--- src/rtl/ysyx_23060236_scoreboard_regfile.sv ---
// ysyx_23060236_scoreboard_regfile
//
// Integer register file with a per-register pending-write scoreboard.
// Decode reads operands and busy status through NR_READ combinational read
// ports and reserves its destination through the issue port; writeback
// writes the data and retires one reservation. Entry 0 reads as zero and is
// never busy.
//
// Optional feature: define YSYX_23060236_RF_BYPASS_EN to forward a
// same-cycle writeback onto the read ports and into the issue-ready check.
// Without the macro, reads and issue_ready see only registered state.

module ysyx_23060236_scoreboard_regfile #(
  parameter int ADDR_WIDTH = 5,
  parameter int DATA_WIDTH = 32,
  parameter int NR_READ    = 2,
  parameter int CNT_WIDTH  = 2
) (
  input  logic                          clock,
  input  logic                          resetn,
  input  logic [NR_READ*ADDR_WIDTH-1:0] raddr,
  output logic [NR_READ*DATA_WIDTH-1:0] rdata,
  output logic [NR_READ-1:0]            rbusy,
  input  logic                          issue_valid,
  input  logic [ADDR_WIDTH-1:0]         issue_rd,
  output logic                          issue_ready,
  input  logic                          wb_valid,
  input  logic [ADDR_WIDTH-1:0]         wb_rd,
  input  logic [DATA_WIDTH-1:0]         wb_data,
  input  logic                          flush
);

  localparam int                   NR_REGS = 2 ** ADDR_WIDTH;
  localparam logic [CNT_WIDTH-1:0] CNT_MAX = '1;

  // Entry 0 of both arrays is cleared by reset and never written, so it
  // stays zero and folds away in synthesis.
  logic [DATA_WIDTH-1:0] r_data [NR_REGS];
  logic [CNT_WIDTH-1:0]  r_cnt  [NR_REGS];

  logic                  w_wb_en;
  logic                  w_issue_fire;
  logic [NR_REGS-1:1]    w_inc;
  logic [NR_REGS-1:1]    w_dec;
  logic                  w_issue_hit;
  logic [CNT_WIDTH-1:0]  w_issue_cnt;

  assign w_wb_en      = wb_valid & (wb_rd != '0);
  assign w_issue_fire = issue_valid & issue_ready & ~flush;

  // Per-entry reservation (inc) and retirement (dec) strobes for this edge.
  always_comb begin
    // NOTE: defaults first so every path assigns every bit; no latch is inferred.
    w_inc = '0;
    w_dec = '0;
    for (int i = 1; i < NR_REGS; i++) begin
      w_inc[i] = w_issue_fire & (issue_rd == ADDR_WIDTH'(i));
      w_dec[i] = wb_valid & (wb_rd == ADDR_WIDTH'(i)) & (r_cnt[i] != '0);
    end
  end

  // Data array: writeback is never gated by the scoreboard or by flush.
  always_ff @(posedge clock or negedge resetn) begin
    // NOTE: the array has a reset because post-reset zero contents are
    // architecturally visible; a plain RAM without reset would not satisfy that.
    if (!resetn) begin
      for (int i = 0; i < NR_REGS; i++) r_data[i] <= '0;
    end else if (w_wb_en) begin
      // NOTE: state updates use non-blocking assignments so every flop samples
      // pre-edge values regardless of statement order.
      r_data[wb_rd] <= wb_data;
    end
  end

  // Pending-write counters: flush clears all, otherwise +inc -dec per entry.
  always_ff @(posedge clock or negedge resetn) begin
    if (!resetn) begin
      for (int i = 0; i < NR_REGS; i++) r_cnt[i] <= '0;
    end else if (flush) begin
      for (int i = 1; i < NR_REGS; i++) r_cnt[i] <= '0;
    end else begin
      for (int i = 1; i < NR_REGS; i++) begin
        if (w_inc[i] & ~w_dec[i])      r_cnt[i] <= r_cnt[i] + 1'b1;
        else if (w_dec[i] & ~w_inc[i]) r_cnt[i] <= r_cnt[i] - 1'b1;
      end
    end
  end

  // Issue-ready: a destination can take another reservation unless its
  // counter is saturated. With forwarding, a writeback retiring a reservation
  // in this same cycle frees a slot immediately.
`ifdef YSYX_23060236_RF_BYPASS_EN
  assign w_issue_hit = wb_valid & (wb_rd == issue_rd) & (r_cnt[issue_rd] != '0);
`else
  assign w_issue_hit = 1'b0;
`endif
  assign w_issue_cnt = w_issue_hit ? (r_cnt[issue_rd] - 1'b1) : r_cnt[issue_rd];
  assign issue_ready = (issue_rd == '0) | (w_issue_cnt != CNT_MAX);

  // Read ports: combinational; index 0 always yields zero and not busy.
  for (genvar p = 0; p < NR_READ; p++) begin : g_read
    logic [ADDR_WIDTH-1:0] w_addr;
    logic                  w_hit;

    assign w_addr = raddr[p*ADDR_WIDTH +: ADDR_WIDTH];

`ifdef YSYX_23060236_RF_BYPASS_EN
    // Forwarding is suppressed during reset so the ports read zero there.
    assign w_hit = resetn & wb_valid & (wb_rd == w_addr) & (w_addr != '0);
`else
    assign w_hit = 1'b0;
`endif

    assign rdata[p*DATA_WIDTH +: DATA_WIDTH] =
        (w_addr == '0) ? '0 :
        w_hit          ? wb_data :
                         r_data[w_addr];

    // A forwarded writeback retires one reservation, so the source stays busy
    // only if more than one write was outstanding.
    assign rbusy[p] = (w_addr != '0) &
        (w_hit ? (r_cnt[w_addr] > CNT_WIDTH'(1)) : (r_cnt[w_addr] != '0));
  end

endmodule
--- config.mk ---
export PLATFORM = asap7
export DESIGN_NAME = ysyx_23060236_scoreboard_regfile
export DESIGN_NICKNAME = d
export VERILOG_FILES = /design/src/rtl/ysyx_23060236_scoreboard_regfile.sv
export SDC_FILE = /design/constraint.sdc
export NUM_CORES = 2
export LEC_CHECK = 0
export BUFFER_PORTS_ARGS = -buffer_cell BUFx4_ASAP7_75t_R
export CAP_MARGIN = 20
export CORE_MARGIN = 1
export CORE_UTILIZATION = 40
export CORNER = BC
export CTS_BUF_LIST = BUFx16f_ASAP7_75t_R
export DETAILED_ROUTE_END_ITERATION = 10
export MAX_ROUTING_LAYER = M5
export PLACE_DENSITY = 0.62
export SLEW_MARGIN = 10
export SYNTH_ARGS = -nofsm -noshare
export SYNTH_HDL_FRONTEND = slang
export SYNTH_SLANG_ARGS = --single-unit
--- constraint.sdc ---
# times in ps, capacitances in fF
create_clock -name clock -period 305 [get_ports clock]
set_input_delay 61 -clock clock [delete_from_list [all_inputs] [get_ports clock]]
set_output_delay 61 -clock clock [all_outputs]
set_load 0.5 [all_outputs]
==> flow_summary.ini <==
[layout]
n_fill_cell = 12200
layout-drive-gt1-share_pct = 29.8
antenna_cells = 0
fin_nets = 9003
syn2layout_area_growth_pct = 16.9

[yosys]
synth_top_area_share_pct = 40.7
synth_area_leaders = DFFASRHQNx1, AO21x1, OA211x2
syn_avg_cell_area_sq_um = 0.130
netlist_instances = 7531
yosys_warnings = 1
netlist.top_cell.by_area = DFFASRHQNx1
synth_ff_type = DFFASRHQNx1
synth_compound_area_share_pct = 28.2
syn_area_sq_um = 981
synth_xor_area_share_pct = 0.343
synth_cell_types = 41
yosysSeqAreaShare_pct = 40.7
async_flop_share_pct = 100
ys_ff_latch = 1054
synth_adder_area_share_pct = 0
synth_comb_area_leader = compound AO/OA/AOI/OAI gates
synth-simple-area-share_pct = 21.9

[global_route]
grt_pass1_vias = 69900
grt_pass1_wl_microns = 49700
m3_usage_pct = 31.6
overflow = 0
top_usage_layer = M2
gr-usage-m2_pct = 38.3
grt_max_degree = 69
m4_usage_pct = 4.60
gr-usage-all-layers_pct = 20.4

[min_path]
hp-class = in -> async

[routing]
drtAntennaViolNets = 0
drc = 0
drt_wl_total_microns = 37100
dr_total_vias = 87800
routed_via_density = 9.29
first_pass_iters = 5
routedWlPerCell_microns = 3.92
drt_first_iter_violations = 3067

[sta]
rsz0062_at_grt = yes
fin_skew_ps = 5.26
min_period_ps = 355
worst_slew_pin_slew_ps = 188
hold_viol = 0
holdWs_ps = 14.7
post-route-period-util_pct = 116
fin_setup_tns_ps = -2259
max_freq_mhz = 2820
maxSlewHeadroom_pct = 41.2
fin_ws_ps = -50.1
final_max_slew_viol_count = 0
setup_viol = 67

[place]
place_ws_ps = -51.7
hpwl_microns = 23300
port_buffers = 123
gp_congestion = 0.691

[run_status]
violations = negative setup slack
outcome = finished, violations left

[worst_setup_path]
r2r_slack_ps = 28
worstSetupEndpointType = output port
crit-reg2reg-launch = r_cnt[48]$_DFFE_PN0P_
r2r_end = r_cnt[35]$_DFFE_PN0P_
crit_top_cell = BUFx12f
slowest_delay_ps = 28
cp_max_fo = 8
critPathSlowestCell = AO222x2
worstSetupStartpointType = input pin
reg2regPathDepth = 10
cp.required_ps = 244
crit_chain = BUFx12f -> BUFx12f -> BUFx6f -> AND2x6 -> BUFx12f -> BUFx12f -> AO222x2 -> OA211x2 -> AO21x1 -> AOI21x1 -> BUFx4f
worstPathArrival_ps = 294
path_class = in -> out

[clocking]
cts_buffers = 57
clock_latency_ps = 78
clk_path_buf_depth = 3
htreeDepth = 2
cts_root_buf = BUFx16f
cts_tree = done
path_clk_slew_ps = 16
cts_sinks = 1054

[die]
die_area_sq_um = 2650
placeableCoreArea_sq_um = 2440
initial_core_util_pct = 40.1
die_y_microns = 51.5
rows = 183
io_pins = 124
die_w_microns = 51.5

[power_and_ir_drop]
peakVddDrop_uv = 7860
p_per_area_nw_per_um2 = 14200
total_power_mw = 16.2
p_leak_nw = 628

[job]
maxCapViolCount = 0
-- flip-flops by register name, indices dropped and copies added (netlist names) --
register and count:
r_data 992, r_cnt 62
-- cells in the mapped netlist (17+ instances only) --
library cell,instances
AO21x1,1370
DFFASRHQNx1,1054
BUFx2,787
OA211x2,669
NAND2x1,599
INVx1,592
NOR2x1,570
AND3x1,430
AND2x2,355
OR3x1,344
OA21x2,157
AO221x1,153
AO222x2,95
OR2x2,78
AOI21x1,43
AO32x1,34
OAI21x1,31
OAI22x1,29
OR4x1,26
XOR2x2,20
OA33x2,17
-- layout by cell type, fill, tap and decap left out, types with 342 or more instances in the layout --
| master | Yosys | final |
|---|---|---|
| AND2x2 | 355 | 342 |
| BUFx3 | 3 | 541 |
| AO21x1 | 1370 | 1352 |
| TIEHIx1 | 1 | 1054 |
| NOR2x1 | 570 | 560 |
| AND3x1 | 430 | 423 |
| INVx1 | 592 | 589 |
| OA211x2 | 669 | 669 |
| OR3x1 | 344 | 344 |
| DFFASRHQNx1 | 1054 | 1054 |
| NAND2x1 | 599 | 584 |
-- where the power goes --
part           internal, mW  total (mW)  leakage [nW]  switching, mW
sequential             5.79        6.80           121           1.01
combinational          3.04        5.54           486           2.49
clock                  1.84        3.89          21.4           2.05
-- critical path, delay by kind of cell --
family                 cells  cell delay [ps]
and+or+nand+nor            1               21
buffers and inverters      6              101
AOI/OAI and AO/OA          4               84
-- per-stage QoR --
step | std cells | utilization (%) | instance area (sq um)
after global routing | 9449 | 46.9 | 1150
after global placement | 9005 | 43.7 | 1070
final | 9449 | 46.9 | 1150
after detailed placement | 9005 | 43.7 | 1070
after floorplan | 8584 | - | 1030
after CTS | 9320 | 45.9 | 1120
-- kinds of logic after synthesis --
| kind of cell | after synthesis |
|---|---|
| AO/OA/AOI/OAI | 2628 |
| XOR/XNOR | 21 |
| buffers and inverters | 1395 |
| flip-flops | 1054 |
| other | 1 |
| AND/OR/NAND/NOR | 2432 |
-- worst max-delay path by stage --
stage / end / slack, ps / startpoint / cells past startpoint
2_1_floorplan: rdata[10] / 0.8 / raddr[0] / 10
3_3_place_gp: rdata[33] / -51 / raddr[5] / 11
3_5_place_dp: rdata[21] / -52 / raddr[0] / 10
4_1_cts: rdata[32] / -59 / r_data[832]$_DFFE_PN0P_ / 8
5_1_grt: rdata[47] / -52 / raddr[5] / 11
6_report: rdata[47] / -50 / raddr[5] / 11
-- per-layer routing --
metal | routed length, microns | share of wire, % | vias up
M1 | - | - | 27900
M2 | 11900 | 32 | 49800
M3 | 17700 | 48 | 9452
M4 | 6620 | 18 | 606
M5 | 830 | 2.2 | 0
M6 | 0 | 0 | 0
M7 | 0 | 0 | -
-- area by class of cell --
cell class / instances / area, sq um / area share, %
multi-input cells: 5083 / 499 / 43.5
clock inverters: 45 / 3.67 / 0.320
tie cells: 1054 / 46.1 / 4.02
repair buffers: 1101 / 140 / 12.2
clock buffers: 59 / 18.9 / 1.65
inverters: 594 / 26.3 / 2.30
well taps: 458 / 13.4 / 1.16
flip-flops and latches: 1054 / 400 / 34.8
repair inverters: 1 / 0.117 / 0.0102
-- repair_timing --
| action | in CTS | in global routing |
|---|---|---|
| endpoints found under the setup margin | 67 | 67 |
| pin swaps | 112 | 109 |
| hold endpoints to repair | 35 | 0 |
| hold buffers | 2 | 0 |
| gates cloned | 22 | 52 |
| resized for setup | 281 | 232 |
| setup buffers | 187 | 88 |
Power figures use the tool's default switching activity.
